File: src/rtl/fp_pkg.sv
// Shared types and fixed-point helpers for the accumulate/requantise path.
package fp_pkg;

    typedef enum logic [1:0] {S_ACC, S_RND, S_OUT} state_t;

    function automatic int fx_width(input int int_bits, input int frac_bits);
        return int_bits + frac_bits;
    endfunction

    // Signed two's-complement range of a w-bit word, w < 64.
    function automatic longint sat_max(input int w);
        return (longint'(1) <<< (w - 1)) - 1;
    endfunction

    function automatic longint sat_min(input int w);
        return -(longint'(1) <<< (w - 1));
    endfunction

endpackage

File: src/rtl/fp_round_sat.sv
// Combinational requantiser: round half toward +inf, arithmetic shift right,
// saturate to OUT_W bits and flag the clamp.
module fp_round_sat
    import fp_pkg::*;
#(
    parameter int IN_W  = 22,
    parameter int SHIFT = 4,
    parameter int OUT_W = 16
) (
    input  logic signed [IN_W-1:0]  din,
    output logic signed [OUT_W-1:0] dout,
    output logic                    sat
);
    localparam int                   HS   = (SHIFT > 0) ? SHIFT - 1 : 0;
    localparam logic signed [IN_W:0] ONE  = 1;
    localparam logic signed [IN_W:0] HALF = (SHIFT > 0) ? (ONE <<< HS) : '0;
    localparam longint               OMAX = sat_max(OUT_W);
    localparam longint               OMIN = sat_min(OUT_W);

    logic signed [IN_W:0] r;
    logic signed [IN_W:0] q;
    longint               qx;

    // One guard bit keeps the rounding add from wrapping at the top of range.
    always_comb begin
        r    = {din[IN_W-1], din} + HALF;
        q    = r >>> SHIFT;
        qx   = longint'(q);
        sat  = 1'b0;
        dout = OUT_W'(qx);
        if (qx > OMAX) begin
            dout = OUT_W'(OMAX);
            sat  = 1'b1;
        end else if (qx < OMIN) begin
            dout = OUT_W'(OMIN);
            sat  = 1'b1;
        end
    end

endmodule

File: src/rtl/fp_acc.sv
// Windowed saturating accumulator for the multiply pipeline; each window is
// rounded/saturated into a single valid/ready result.
module fp_acc
    import fp_pkg::*;
#(
    parameter int IN_INT   = 6,
    parameter int IN_FRAC  = 12,
    parameter int ACC_INT  = 10,
    parameter int ACC_FRAC = 12,
    parameter int OUT_INT  = 8,
    parameter int OUT_FRAC = 8,
    parameter int LEN      = 16,
    parameter int CNT_W    = $clog2(LEN + 1)
) (
    input  logic                                clk,
    input  logic                                reset,
    input  logic                                in_valid,
    output logic                                in_ready,
    input  logic signed [IN_INT+IN_FRAC-1:0]    in_data,
    input  logic                                in_last,
    output logic                                out_valid,
    input  logic                                out_ready,
    output logic signed [OUT_INT+OUT_FRAC-1:0]  out_data,
    output logic                                out_ovf,
    output logic [CNT_W-1:0]                    out_count
);
    localparam int ACC_W = fx_width(ACC_INT, ACC_FRAC);
    localparam int OUT_W = fx_width(OUT_INT, OUT_FRAC);
    localparam int FS    = ACC_FRAC - IN_FRAC;
    localparam int RS    = ACC_FRAC - OUT_FRAC;

    localparam logic signed [ACC_W-1:0] ACC_MAX = ACC_W'(sat_max(ACC_W));
    localparam logic signed [ACC_W-1:0] ACC_MIN = ACC_W'(sat_min(ACC_W));
    localparam logic [CNT_W-1:0]        LEN_C   = CNT_W'(LEN);

    state_t                   state, nxt;
    logic signed [ACC_W-1:0]  acc, ext, acc_nxt;
    logic signed [ACC_W:0]    sum;
    logic                     add_ovf;
    logic [CNT_W-1:0]         cnt;
    logic                     sticky, take, win_end;
    logic signed [OUT_W-1:0]  rnd;
    logic                     rnd_sat;

    assign in_ready = (state == S_ACC);
    assign take     = in_valid && in_ready;
    assign win_end  = in_last || (cnt + 1'b1 == LEN_C);

    // Align the beat to the accumulator binary point, then add with clamp.
    always_comb begin
        ext     = ACC_W'(in_data) <<< FS;
        sum     = {acc[ACC_W-1], acc} + {ext[ACC_W-1], ext};
        add_ovf = sum[ACC_W] ^ sum[ACC_W-1];
        acc_nxt = sum[ACC_W-1:0];
        if (add_ovf) acc_nxt = sum[ACC_W] ? ACC_MIN : ACC_MAX;
    end

    fp_round_sat #(.IN_W(ACC_W), .SHIFT(RS), .OUT_W(OUT_W)) u_round_sat (
        .din  (acc),
        .dout (rnd),
        .sat  (rnd_sat)
    );

    always_ff @(posedge clk) begin
        if (!reset) state <= S_ACC;
        else        state <= nxt;
    end

    always_comb begin
        nxt = state;
        case (state)
            S_ACC:   if (take && win_end) nxt = S_RND;
            S_RND:   nxt = S_OUT;
            S_OUT:   if (out_ready) nxt = S_ACC;
            default: nxt = S_ACC;
        endcase
    end

    always_ff @(posedge clk) begin
        if (!reset) begin
            acc       <= '0;
            cnt       <= '0;
            sticky    <= 1'b0;
            out_valid <= 1'b0;
            out_data  <= '0;
            out_ovf   <= 1'b0;
            out_count <= '0;
        end else begin
            case (state)
                S_ACC: if (take) begin
                    acc    <= acc_nxt;
                    sticky <= sticky | add_ovf;
                    cnt    <= cnt + 1'b1;
                end
                S_RND: begin
                    out_data  <= rnd;
                    out_ovf   <= sticky | rnd_sat;
                    out_count <= cnt;
                    out_valid <= 1'b1;
                end
                S_OUT: if (out_ready) begin
                    out_valid <= 1'b0;
                    acc       <= '0;
                    cnt       <= '0;
                    sticky    <= 1'b0;
                end
                default: ;
            endcase
        end
    end

endmodule

File: config.mk
export PLATFORM = asap7
export DESIGN_NAME = fp_acc
export DESIGN_NICKNAME = d
export VERILOG_FILES = /design/src/rtl/fp_pkg.sv /design/src/rtl/fp_round_sat.sv /design/src/rtl/fp_acc.sv
export SDC_FILE = /design/constraint.sdc
export NUM_CORES = 1
export LEC_CHECK = 0
export BUFFER_PORTS_ARGS = -buffer_cell BUFx2_ASAP7_75t_R
export CORE_ASPECT_RATIO = 0.7
export CORE_MARGIN = 1.5
export CORE_UTILIZATION = 55
export CORNER = BC
export CTS_CLUSTER_DIAMETER = 25
export DETAILED_ROUTE_END_ITERATION = 8
export PLACE_DENSITY = 0.88
export SYNTH_ARGS = -nofsm -noshare
export SYNTH_HDL_FRONTEND = slang
export SYNTH_SLANG_ARGS = --single-unit
File: constraint.sdc
# times in ps, capacitances in fF
create_clock -name clk -period 910 [get_ports clk]
set_clock_uncertainty 5 [all_clocks]
set_input_delay 136.5 -clock clk [delete_from_list [all_inputs] [get_ports clk]]
set_output_delay 136.5 -clock clk [all_outputs]
set_load 1 [all_outputs]
== Yosys cells after proc, flatten, opt, wreduce, memory -nomap -nowiden ==
Index checks and enable logic that the tools add are counted.

* RAM bits: 0
* Memory bits (read-only): 0
* Input bits: 23
* Bits in registers: 53
* Bits in latches: 0
* Output and inout port bits: 24
* Memories kept: 0

* Multiply operators: 0
* Bitwise gates (word level): 3
* Mux-type cells: 19
* Reduce and logical (&&, ||, !) cells: 9
* $add $sub $neg: 3
* Shifts and indexed selects: 0
* $lt $le $gt $ge: 2
* Equality and inequality tests: 6
* Divide/modulo/power cells: 0

{| class="wikitable"
|+ Operators by type and width
! operator !! count
|-
| 2-to-1 mux 22 bit || 4
|-
| one-hot mux 22 bit (2 select lines) || 1
|-
| 2-to-1 mux 16 bit || 2
|-
| adder 22 x 18 -> 23 bit || 1
|-
| adder 22 x 5 -> 23 bit, second input constant || 1
|-
| greater-than comparator 19 x 16 -> 1 bit, second input constant || 1
|-
| less-than comparator 19 x 16 -> 1 bit, second input constant || 1
|-
| 2-to-1 mux 5 bit || 2
|-
| one-hot mux 5 bit (2 select lines) || 1
|-
| one-hot mux 2 bit (3 select lines) || 1
|-
| adder 5 x 1 -> 5 bit, second input constant || 1
|-
| equality test 5 bit, second input constant || 1
|-
| 2-to-1 mux 1 bit || 4
|-
| 2-to-1 mux 2 bit || 2
|-
| inequality test 2 x 1 -> 1 bit, second input constant || 2
|-
| one-hot mux 1 bit (2 select lines) || 2
|-
| AND reduction 2 bit || 2
|-
| nonzero test 2 bit || 2
|-
| AND reduction 3 bit || 1
|-
| equality test 2 x 1 -> 1 bit, second input constant || 1
|-
| equality test 2 bit, second input constant || 1
|-
| logical AND 1 bit || 2
|-
| zero test 2 bit || 1
|-
| inequality test 2 bit, second input constant || 1
|-
| other kinds (3) || 4
|}

== Longest topological paths before layout ==
Gate-level depths: netlist (run 1).

* Word-level depth: 6
* Mapped depth: 17

== Modules after synthesis ==
A second synthesis (run 1) with hierarchy kept.

* Cells, all modules: 525
* Area, all modules: 63.277 sq um

{| class="wikitable"
|+ Modules (own cells, without submodules)
! module !! area an instance (sq um) !! instances !! cells an instance
|-
| fp_acc || 52.794 || 1 || 437
|-
| fp_round_sat || 10.483 || 1 || 88
|}

== Worst setup path after synthesis (run 1) ==
No wires, ideal clock.

* Path type: input to register
* Start point: input in_data[3]
* End point: register acc[17]
* Arrival time: 487.1 ps
* Library setup time: 15.1 ps
* Slack: 402.8 ps
* Required time: 889.9 ps
* Stages: 16
* Cell sequence: XOR2x2 > AO211x2 > OR4x1 > NAND2x1 > AND3x1 > OAI21x1 > OA21x2 > OR4x1 > AOI22x1 > FAx1 > AND2x2 > OR2x2 > BUFx2 > OR3x1 > AOI21x1 > OA31x2

* Cells in the longest elaborated chain, start to end: 5

{| class="wikitable"
|+ RTL lines
! element !! RTL line !! text
|-
| start, declared || fp_acc.sv:19 || <nowiki>input logic signed [IN_INT+IN_FRAC-1:0] in_data,</nowiki>
|-
| adder 22 x 18 -> 23 bit * || fp_acc.sv:52 || <nowiki>sum = {acc[ACC_W-1], acc} + {ext[ACC_W-1], ext};</nowiki>
|-
| 2-to-1 mux 22 bit / bitwise XOR 1 bit (equally long branches) || fp_acc.sv:55, fp_acc.sv:53 ||
|-
| 2-to-1 mux 22 bit * || fp_acc.sv:55 || <nowiki>if (add_ovf) acc_nxt = sum[ACC_W] ? ACC_MIN : ACC_MAX;</nowiki>
|-
| 2-to-1 mux 22 bit * || fp_acc.sv:90 || <nowiki>S_ACC: if (take) begin</nowiki>
|-
| one-hot mux 22 bit (2 select lines) * || fp_acc.sv:89 || <nowiki>case (state)</nowiki>
|-
| end signal, assigned || fp_acc.sv:91 || <nowiki>acc <= acc_nxt;</nowiki>
|-
| end, declared || fp_acc.sv:37 || <nowiki>logic signed [ACC_W-1:0] acc, ext, acc_nxt;</nowiki>
|}

Every way passes the cells marked *; elsewhere a longest branch is shown, timed or not. The select of a mux whose other input is x is not followed.
A chain may end at the register's enable or synchronous reset.

== Worst setup path in the final report (run 1) ==
* Start point: input in_data[3]
* End point: register acc[18]

The elaborated chain is that of the path after synthesis.

==> results of run 1 <==
[state kept, by name (all words and copies together), names as in the netlist]
register and cells:
sticky 1, state 2, cnt 5, out_count 5, acc 22, out_ovf 1
out_data 16, out_valid 1
[metal layers]
| layer | up-vias | track usage [%] | part of all wire, % |
|---|---|---|---|
| M1 | 1757 | - | - |
| M2 | 2464 | 20.6 | 39 |
| M3 | 347 | 15.2 | 45 |
| M4 | 30 | 2.20 | 13 |
| M5 | 0 | 1.70 | 2.8 |
| M6 | 0 | 0 | 0 |
| M7 | - | 0 | 0 |
[worst max-delay path by stage]
stage,start,endpoint,depth (start not counted)
floorplan,in_data[3],acc[17]$_SDFFE_PN0P_,16
global placement,in_data[3],acc[18]$_SDFFE_PN0P_,16
detailed placement,in_data[3],acc[18]$_SDFFE_PN0P_,16
CTS,in_data[3],acc[18]$_SDFFE_PN0P_,16
global route,in_data[3],acc[18]$_SDFFE_PN0P_,16
finish,in_data[3],acc[18]$_SDFFE_PN0P_,16
[worst register-to-register path: stages, from the launching register on]
cell and delay (ps):
DFFHQNx1 55, XOR2x2 32, AO211x2 18, OR4x1 27, NAND2x1 17, AND3x1 32
OAI21x1 16, OA21x2 25, OR4x1 29, AOI22x1 14, FAx1 49, AND2x2 29
NOR2x1 37, NAND2x1 44, OA21x2 29, OAI22x1 10
[cell families (layout without fill, tap and decap cells)]
kind of cell	count (synthesis)	in the layout	share of synthesized area (%)
fa+ha+maj	10	10	2.52
simple gates	133	133	21.3
buf+inv	89	119	8.30
xor+xnor	32	32	8.88
flops	53	53	26.7
compound gates	172	172	32.3
[cells in the final DEF, fill, tap and decap left out, types with 9 or more instances in the layout]
| cell | Yosys | final |
|---|---|---|
| AND3x1 | 35 | 35 |
| DFFHQNx1 | 53 | 53 |
| OA21x2 | 26 | 26 |
| XNOR2x2 | 24 | 24 |
| BUFx2 | 20 | 46 |
| OR2x2 | 12 | 12 |
| INVx1 | 65 | 65 |
| AND2x2 | 24 | 24 |
| OA211x2 | 28 | 28 |
| AO21x1 | 65 | 65 |
| OR3x1 | 13 | 13 |
| OAI21x1 | 19 | 19 |
| NAND2x1 | 22 | 22 |
| AO32x1 | 9 | 9 |
[layout make-up]
class | instances | share of cell area [%]
clock buffers | 8 | 1.58
inverters | 65 | 4.59
multi-input cells | 347 | 60.6
flip-flops and latches | 53 | 24.9
well taps | 62 | 2.92
repair buffers | 46 | 5.41
[power by group through the flow]
stage	Combinational [mW]	Sequential, mW	Clock (mW)
6_report	0.151	0.124	0.0550
2_1_floorplan	0.143	0.119	0
4_1_cts	0.150	0.123	0.0554
3_3_place_gp	0.148	0.127	0
3_5_place_dp	0.150	0.127	0
5_1_grt	0.157	0.125	0.0579
==> impl_results.md, run 1 <==
- DRC: 0
- Pre-CTS setup slack: 342 ps
- Total power: 0.330 mW
- Sw frac: 35.9%
- Final instance area: 62.0 um2
- Pins Over Slew Limit: 0
- Setup Buffers After CTS: 0
- Gate power share: 45.8%
- Die X: 15.3 um
- Resize count post-CTS: 0
- Setup crit end kind: flop
- Final core utilization: 60.7%
- RSZ-0062 raised after global routing: no
- Hold path cells: 2
- TritonCTS Sinks: 53
- Area growth, synth to finish: 7.24%
- Status: completed
- Slew HR: 54.0%
- Synth area leaders: DFFHQNx1, AO21x1, XNOR2x2
- Clk pin slew, worst setup/hold paths: 23 ps
- Top_reg_cell synth: DFFHQNx1
- Internal power: 0.212 mW
- GRT Util Overall: 8.17%
- Remaining Overflow, GRT: 0
- # hold bufs at CTS: 0
- CP arrival: 554 ps
- Share of cells above drive strength 1: 38.2%
- Synth Register Bits: 53
- Layout Cells excl Fill: 581
- Max Cap Violations: 0
- Net Switching: 0.118 mW
- Cells after synthesis: 489
- CTS root buf: BUFx4
- Fin. Hold Viols: 0
- Maximum vdd drop: 1540 uV
- Yosys Warn Count: 1
- Crit Path Category: input pin to flop
- Worst-Skew Late Latency: 46 ps
- DRT Pass-1 Iters: 4
- Critical path's slowest cell: FAx1
- Placed cell areas: 61.0 um2
- Final period util: 57.8%
- Final setup violation count: 0
- Largest delay share family, worst path: simple AND/OR/NAND/NOR gates
- List of most frequent post-synthesis cells: AO21x1, INVx1, DFFHQNx1, AND3x1, OA211x2
- Final min period: 526 ps
- DRT iter0 DRCs: 139
- Layout Nets: 543
- Worst-Margin Slew: 147 ps
- Asr flop ratio synth: 0%
- Worst min-delay path startpoint: out_valid$_SDFFE_PN0P_
- Yosys cell types: 42
- Mapped Area: 57.8 um2
- Required @ worst endpoint: 938 ps
- Syn avg cell area: 0.118 um2
- Core footprint: 102 um2
- Worst hold endpoint: out_valid$_SDFFE_PN0P_
- WL M4: 156 um
- Syn Nets: 514
- H-tree depth: 2
- Per-cell routed wire length: 2.08 um
- Post-synth top area cell: DFFHQNx1
- # rows: 31
- Sequential share of the synthesized area: 26.7%
- R2R Path End: acc[18]$_SDFFE_PN0P_
- Setup_tns: 0 ps
- Gpl congestion: 0.584
- Via/cell ratio: 7.91
- Crit-path max cell delay: 49 ps
- First-pass GRT wire length: 1.91 mm
- Worst path cell trace: BUFx2 -> XOR2x2 -> AO211x2 -> OR4x1 -> NAND2x1 -> AND3x1 -> OAI21x1 -> OA21x2 -> OR4x1 -> AOI22x1 -> FAx1 -> AND2x2 -> NOR2x1 -> NAND2x1 -> OA21x2 -> OAI22x1
- M2 Routed Length: 471 um
- Fillers: 534
- M3 WL: 545 um
- Total wire length: 1.21 mm
- Area of the multi-input gates: 37.6 um2
- Clk pwr share: 16.7%
- Reg power frac: 37.5%
- Sequential cell area: 15.5 um2
- Vias in the first global route: 3,980
- Synth top area share: 26.7%
- Buf/Inv on CP: 1
- Reg2reg path depth: 15
- Final hold slack: 39.0 ps
- Pwr per Cell Area: 5320 nW/um2
- Setup ws final: 384 ps
- Die height: 11.6 um
- Antenna viol nets, final: 0
- DR vias: 4,598
- HPWL after DPL: 927 um
- Min-Delay Path Class: flop to flop
- Fmax: 1900 MHz
- Leak pwr: 42.5 nW
- CP max FO: 14
- Die Area: 177 um2
- Ports: 47
- Starting Density: 56.6%
- ANT cells: 0
- Placed Cells: 573
- Startpoint types: input pin
- Flop-to-flop setup slack: 434 ps
- Clk buf depth: 2
- I/O Buffers: 46
- Largest net degree at the start of global routing: 51
- Clock tree from TritonCTS: built
- Num CTS Buffers: 5
- Reg-to-Reg Start: acc[3]$_SDFFE_PN0P_
Power figures use the tool's default switching activity.
==> run 2, diff against run 1 <==
--- a/config.mk
+++ b/config.mk
@@ -8,11 +8,11 @@
 export BUFFER_PORTS_ARGS = -buffer_cell BUFx2_ASAP7_75t_R
 export CORE_ASPECT_RATIO = 0.7
 export CORE_MARGIN = 1.5
-export CORE_UTILIZATION = 55
+export CORE_UTILIZATION = 54
 export CORNER = BC
 export CTS_CLUSTER_DIAMETER = 25
 export DETAILED_ROUTE_END_ITERATION = 8
-export PLACE_DENSITY = 0.88
+export PLACE_DENSITY = 0.9
 export SYNTH_ARGS = -nofsm -noshare
 export SYNTH_HDL_FRONTEND = slang
 export SYNTH_SLANG_ARGS = --single-unit
==> constraint.sdc (replaced) <==
# times in ps, capacitances in fF
create_clock -name clk -period 470 [get_ports clk]
set_clock_uncertainty 5 [all_clocks]
set_input_delay 70.5 -clock clk [delete_from_list [all_inputs] [get_ports clk]]
set_output_delay 70.5 -clock clk [all_outputs]
set_load 1 [all_outputs]
==> run 2 against run 1 <==
Net effect:
- first-iteration DRC count down 23%
- wire length up 0.91%
- worst hold slack worse by 1.6 ps
- count of clock-buffer cells in the layout down 2
- sequential share of layout area down 0.088 points
- critical path depth unchanged
- final area up 0.35%
- flip-flop and latch count unchanged
- register-to-register slack worse by 410 ps
- critical path type is now flop to flop
- highest routed layer unchanged
==> impl_results.md, run 2 (same netlist as run 1, synthesis figures left out) <==
- Per-cell routed wire length: 2.08 um
- Worst-Margin Slew: 149 ps
- Worst hold endpoint: state[1]$_SDFFE_PN0P_
- # hold bufs at CTS: 0
- ANT cells: 0
- Final setup violation count: 0
- Clk pin slew, worst setup/hold paths: 23 ps
- Setup Buffers After CTS: 0
- Clk buf depth: 2
- Clock tree from TritonCTS: built
- Crit Path Category: flop to flop
- GRT Util Overall: 8.32%
- Final core utilization: 60.4%
- Top flop regs: acc x22, out_data x16
- Layout Cells excl Fill: 585
- Final min period: 446 ps
- RSZ-0062 raised after global routing: no
- Worst path cell trace: XOR2x2 -> AO211x2 -> OR4x1 -> NAND2x1 -> AND3x1 -> OAI21x1 -> OA21x2 -> OR4x1 -> AOI22x1 -> FAx1 -> AND2x2 -> NOR2x1 -> BUFx3 -> AND3x1 -> AO21x1 -> OA21x2
- DRT iter0 DRCs: 107
- Share of cells above drive strength 1: 38.6%
- M3 WL: 546 um
- Via/cell ratio: 7.84
- Max Cap Violations: 0
- Area growth, synth to finish: 7.62%
- Commonest non-fill, non-tap cells in the layout: INVx1, AO21x1, DFFHQNx1
- TritonCTS Sinks: 53
- Reg2reg path depth: 16
- Crit-path max cell delay: 56 ps
- CP arrival: 480 ps
- DRT Pass-1 Iters: 4
- Starting Density: 56.1%
- Leak pwr: 42.7 nW
- Hold path cells: 3
- Fin. Hold Viols: 0
- R2R Path End: acc[7]$_SDFFE_PN0P_
- Flop-to-flop setup slack: 24 ps
- First-pass GRT wire length: 1.95 mm
- Worst-Skew Late Latency: 46 ps
- Startpoint types: flop
- Resize count post-CTS: 0
- Required @ worst endpoint: 505 ps
- Die height: 11.7 um
- Remaining Overflow, GRT: 0
- I/O Buffers: 46
- HPWL after DPL: 939 um
- H-tree depth: 2
- WL M4: 171 um
- Critical path's slowest cell: DFFHQNx1
- Largest net degree at the start of global routing: 51
- CTS root buf: BUFx4
- Vias in the first global route: 4,064
- Total wire length: 1.22 mm
- Core footprint: 103 um2
- Max reg flops: 22
- Die X: 15.4 um
- Num CTS Buffers: 5
- Final period util: 94.8%
- # rows: 31
- Slew HR: 53.4%
- DRC: 0
- Reg-to-Reg Start: acc[3]$_SDFFE_PN0P_
- Status: completed
- Antenna viol nets, final: 0
- CP max FO: 8
- Fillers: 529
- Die Area: 179 um2
- Maximum vdd drop: 2690 uV
- Setup crit end kind: flop
- Biggest register: acc
- M2 Routed Length: 460 um
- Placed Cells: 577
- Gpl congestion: 0.591
- Layout Nets: 547
- Sequential cell area: 15.5 um2
- Pwr per Cell Area: 10,200 nW/um2
- DR vias: 4,588
- Fmax: 2240 MHz
- Worst min-delay path startpoint: out_ready
- Ports: 47
- Area of the multi-input gates: 37.6 um2
- Pins Over Slew Limit: 0
- Min-Delay Path Class: input pin to flop
==> run 2: cell types whose count changed in the layout (fill, tap and decap cells not counted), sizes merged <==
cell and delta:
BUF +2, INV +2
==> run 2: per-stage QoR <==
stage	TNS, ps	hold WS (ps)	power (mW)	cell area [um2]	setup slack (ps)
finish	0	37.4	0.632	62.2	24.4
global route	0	36.3	0.650	62.2	13.9
CTS	0	37.0	0.630	62.2	30.4
detailed placement	-5.19	38.7	0.538	61.4	-2.00
global placement	0	38.1	0.533	61.4	11.6
floorplan	0	38.3	0.507	57.8	28.8
==> run 2: area by class of cell <==
| type | instances | share of cell area, % |
|---|---|---|
| multi-input cells | 347 | 60.4 |
| well taps | 62 | 2.91 |
| clock inverters | 2 | 0.351 |
| flip-flops and latches | 53 | 24.8 |
| clock buffers | 6 | 1.01 |
| repair buffers | 50 | 5.95 |
| inverters | 65 | 4.57 |
==> run 2: layer usage <==
| metal | vias to the layer above | global-route usage [%] | share of wire, % |
|---|---|---|---|
| M2 | 2418 | 20.3 | 38 |
| M7 | - | 0 | 0 |
| M1 | 1766 | - | - |
| M3 | 361 | 15.3 | 45 |
| M4 | 43 | 2.80 | 14 |
| M6 | 0 | 0 | 0 |
| M5 | 0 | 2.12 | 3.4 |
==> run 2: worst max-delay path, delay by kind of cell, from the launching register on <==
family / cells / cell delay (ps)
buffers and inverters: 1 / 24
flip-flops: 1 / 56
XOR/XNOR: 1 / 31
adder cells (fa/ha/maj): 1 / 51
AND/OR/NAND/NOR: 7 / 171
AO/OA/AOI/OAI: 6 / 97
==> run 2: worst max-delay path by stage <==
stage	from	endpoint	slack, ps	depth (start not counted)
2_1_floorplan	in_data[3]	acc[17]$_SDFFE_PN0P_	29	16
3_3_place_gp	in_data[3]	acc[8]$_SDFFE_PN0P_	12	17
3_5_place_dp	in_data[3]	acc[7]$_SDFFE_PN0P_	-2	17
4_1_cts	acc[3]$_SDFFE_PN0P_	acc[7]$_SDFFE_PN0P_	30	16
5_1_grt	acc[3]$_SDFFE_PN0P_	acc[8]$_SDFFE_PN0P_	14	16
6_report	acc[3]$_SDFFE_PN0P_	acc[7]$_SDFFE_PN0P_	24	16
==> run 2: where the power goes <==
part	internal, mW	total [mW]	switching, mW	leakage, nW
clock network	0.0349	0.0976	0.0627	0.647
logic	0.156	0.295	0.139	33.4
registers	0.205	0.240	0.0350	8.63
==> run 3, diff against run 2 <==
--- a/config.mk
+++ b/config.mk
@@ -8,11 +8,11 @@
 export BUFFER_PORTS_ARGS = -buffer_cell BUFx2_ASAP7_75t_R
 export CORE_ASPECT_RATIO = 0.7
 export CORE_MARGIN = 1.5
-export CORE_UTILIZATION = 54
+export CORE_UTILIZATION = 55
 export CORNER = BC
 export CTS_CLUSTER_DIAMETER = 25
 export DETAILED_ROUTE_END_ITERATION = 8
-export PLACE_DENSITY = 0.9
+export PLACE_DENSITY = 0.88
 export SYNTH_ARGS = -nofsm -noshare
 export SYNTH_HDL_FRONTEND = slang
 export SYNTH_SLANG_ARGS = --single-unit
==> constraint.sdc (replaced) <==
# times in ps, capacitances in fF
create_clock -name clk -period 465 [get_ports clk]
set_clock_uncertainty 5 [all_clocks]
set_input_delay 69.75 -clock clk [delete_from_list [all_inputs] [get_ports clk]]
set_output_delay 69.75 -clock clk [all_outputs]
set_load 1 [all_outputs]
==> run 3 against run 2 <==
Net effect:
- total power grew 2.4%
- cell count up 0.51%
- via count about the same
- die area is 1.4% lower
- setup slack improved by 1.9 ps
- combinational power up 3%
- critical path type unchanged
- largest cell class unchanged
==> impl_results.md, run 3 (same netlist as run 1, synthesis figures left out) <==
- Status: completed
- Largest delay share family, worst path: simple AND/OR/NAND/NOR gates
- Fin. Hold Viols: 0
- Required @ worst endpoint: 499 ps
- Clk pin slew, worst setup/hold paths: 24 ps
- # hold bufs at CTS: 0
- Total wire length: 1.25 mm
- Largest net degree at the start of global routing: 51
- Die Area: 177 um2
- Per-cell routed wire length: 2.13 um
- Top flop regs: acc x22, out_data x16
- CTS root buf: BUFx4
- Pins Over Slew Limit: 0
- Pre-CTS setup slack: -0.337 ps
- Vias in the first global route: 4,200
- DRC: 0
- Clock tree from TritonCTS: built
- Layout Nets: 550
- Resize count post-CTS: 0
- Critical path's slowest cell: DFFHQNx1
- I/O Buffers: 46
- Worst-Margin Slew: 153 ps
- Num CTS Buffers: 5
- Max reg flops: 22
- HPWL after DPL: 963 um
- Startpoint types: flop
- Fmax: 2280 MHz
- Commonest non-fill, non-tap cells in the layout: INVx1, AO21x1, DFFHQNx1
- Core footprint: 102 um2
- WL M4: 149 um
- CP max FO: 10
- Leak pwr: 43.0 nW
- TritonCTS Sinks: 53
- Final hold slack: 37.7 ps
- Starting Density: 56.6%
- M3 WL: 593 um
- Final min period: 439 ps
- CP arrival: 472 ps
- Final setup violation count: 0
- Die X: 15.3 um
- Share of cells above drive strength 1: 39.0%
- GRT Util Overall: 8.49%
- Remaining Overflow, GRT: 0
- Min-Delay Path Class: input pin to flop
- Via/cell ratio: 7.80
- Worst path cell trace: XOR2x2 -> AO211x2 -> OR4x1 -> NAND2x1 -> AND3x1 -> OAI21x1 -> OA21x2 -> OR4x1 -> AOI22x1 -> FAx1 -> AND2x2 -> NOR2x1 -> BUFx3 -> AND3x1 -> AO21x1 -> OA21x2
- Slew HR: 52.1%
- Buf/Inv on CP: 1
- Biggest register: acc
- Maximum vdd drop: 3250 uV
- Antenna viol nets, final: 0
- Area growth, synth to finish: 8.14%
- M2 Routed Length: 480 um
- Crit Path Category: flop to flop
- DR vias: 4,586
- Placed cell areas: 61.6 um2
- Final instance area: 62.5 um2
- Setup Buffers After CTS: 0
- Crit-path max cell delay: 55 ps
- Worst-Skew Late Latency: 45 ps
- Gpl congestion: 0.589
- Setup ws final: 26.3 ps
- First-pass GRT wire length: 1.99 mm
- Clk buf depth: 2
- ANT cells: 0
- Pwr per Cell Area: 10,300 nW/um2
- Fillers: 522
- H-tree depth: 2
- DRT iter0 DRCs: 90
- Final period util: 94.3%
- Max Cap Violations: 0
- Setup crit end kind: flop
- DRT Pass-1 Iters: 3
- Die height: 11.6 um
- Ports: 47
- RSZ-0062 raised after global routing: no
- # rows: 31
[run 3: cell count changes in the layout (fill, tap and decap cells not counted), sizes merged]
cell / before / now
BUF: 56 / 59
[run 3: tightest hold or removal path, cell delays in order]
cell and delay, ps:
BUFx2 12, OAI21x1 6, AND2x2 13
[run 3: final timing paths]
path / start / end / slack [ps] / cells after the start
worst min-delay path: out_ready / state[1]$_SDFFE_PN0P_ / 38 / 3
worst min register to register: out_valid$_SDFFE_PN0P_ / out_valid$_SDFFE_PN0P_ / 39 / 2
worst max-delay path: acc[3]$_SDFFE_PN0P_ / acc[2]$_SDFFE_PN0P_ / 26 / 16
worst max register to register: acc[3]$_SDFFE_PN0P_ / acc[2]$_SDFFE_PN0P_ / 26 / 16
[run 3: metrics by stage]
| stage | total power [mW] | utilization (%) | setup TNS [ps] | instances |
|---|---|---|---|---|
| after global routing | 0.665 | 61.2 | 0 | 588 |
| after CTS | 0.644 | 61.2 | 0 | 588 |
| final | 0.647 | 61.2 | 0 | 588 |
| after floorplan | 0.513 | - | 0 | 489 |
| after global placement | 0.543 | 60.3 | 0 | 580 |
| after detailed placement | 0.549 | 60.3 | -0.337 | 580 |
[run 3: metal layers]
layer	global-route usage (%)	part of all wire, %	up-vias
M1	-	-	1771
M2	20.4	38	2459
M3	16.9	47	329
M4	2.41	12	27
M5	1.30	2.2	0
M6	0	0	0
M7	0	0	-
[run 3: report_power, final]
part | leakage, nW | internal [mW] | switching [mW]
clock | 0.707 | 0.0430 | 0.0582
combinational | 33.7 | 0.161 | 0.144
sequential | 8.63 | 0.207 | 0.0346
total | 43.0 | 0.410 | 0.237
[run 3: cell type report]
| class | count | area (um2) | share of cell area (%) |
|---|---|---|---|
| multi-input cells | 347 | 37.6 | 60.1 |
| flip-flops and latches | 53 | 15.5 | 24.7 |
| repair buffers | 53 | 3.97 | 6.34 |
| inverters | 65 | 2.84 | 4.55 |
| well taps | 62 | 1.81 | 2.89 |
| clock buffers | 6 | 0.744 | 1.19 |
| clock inverters | 2 | 0.146 | 0.233 |
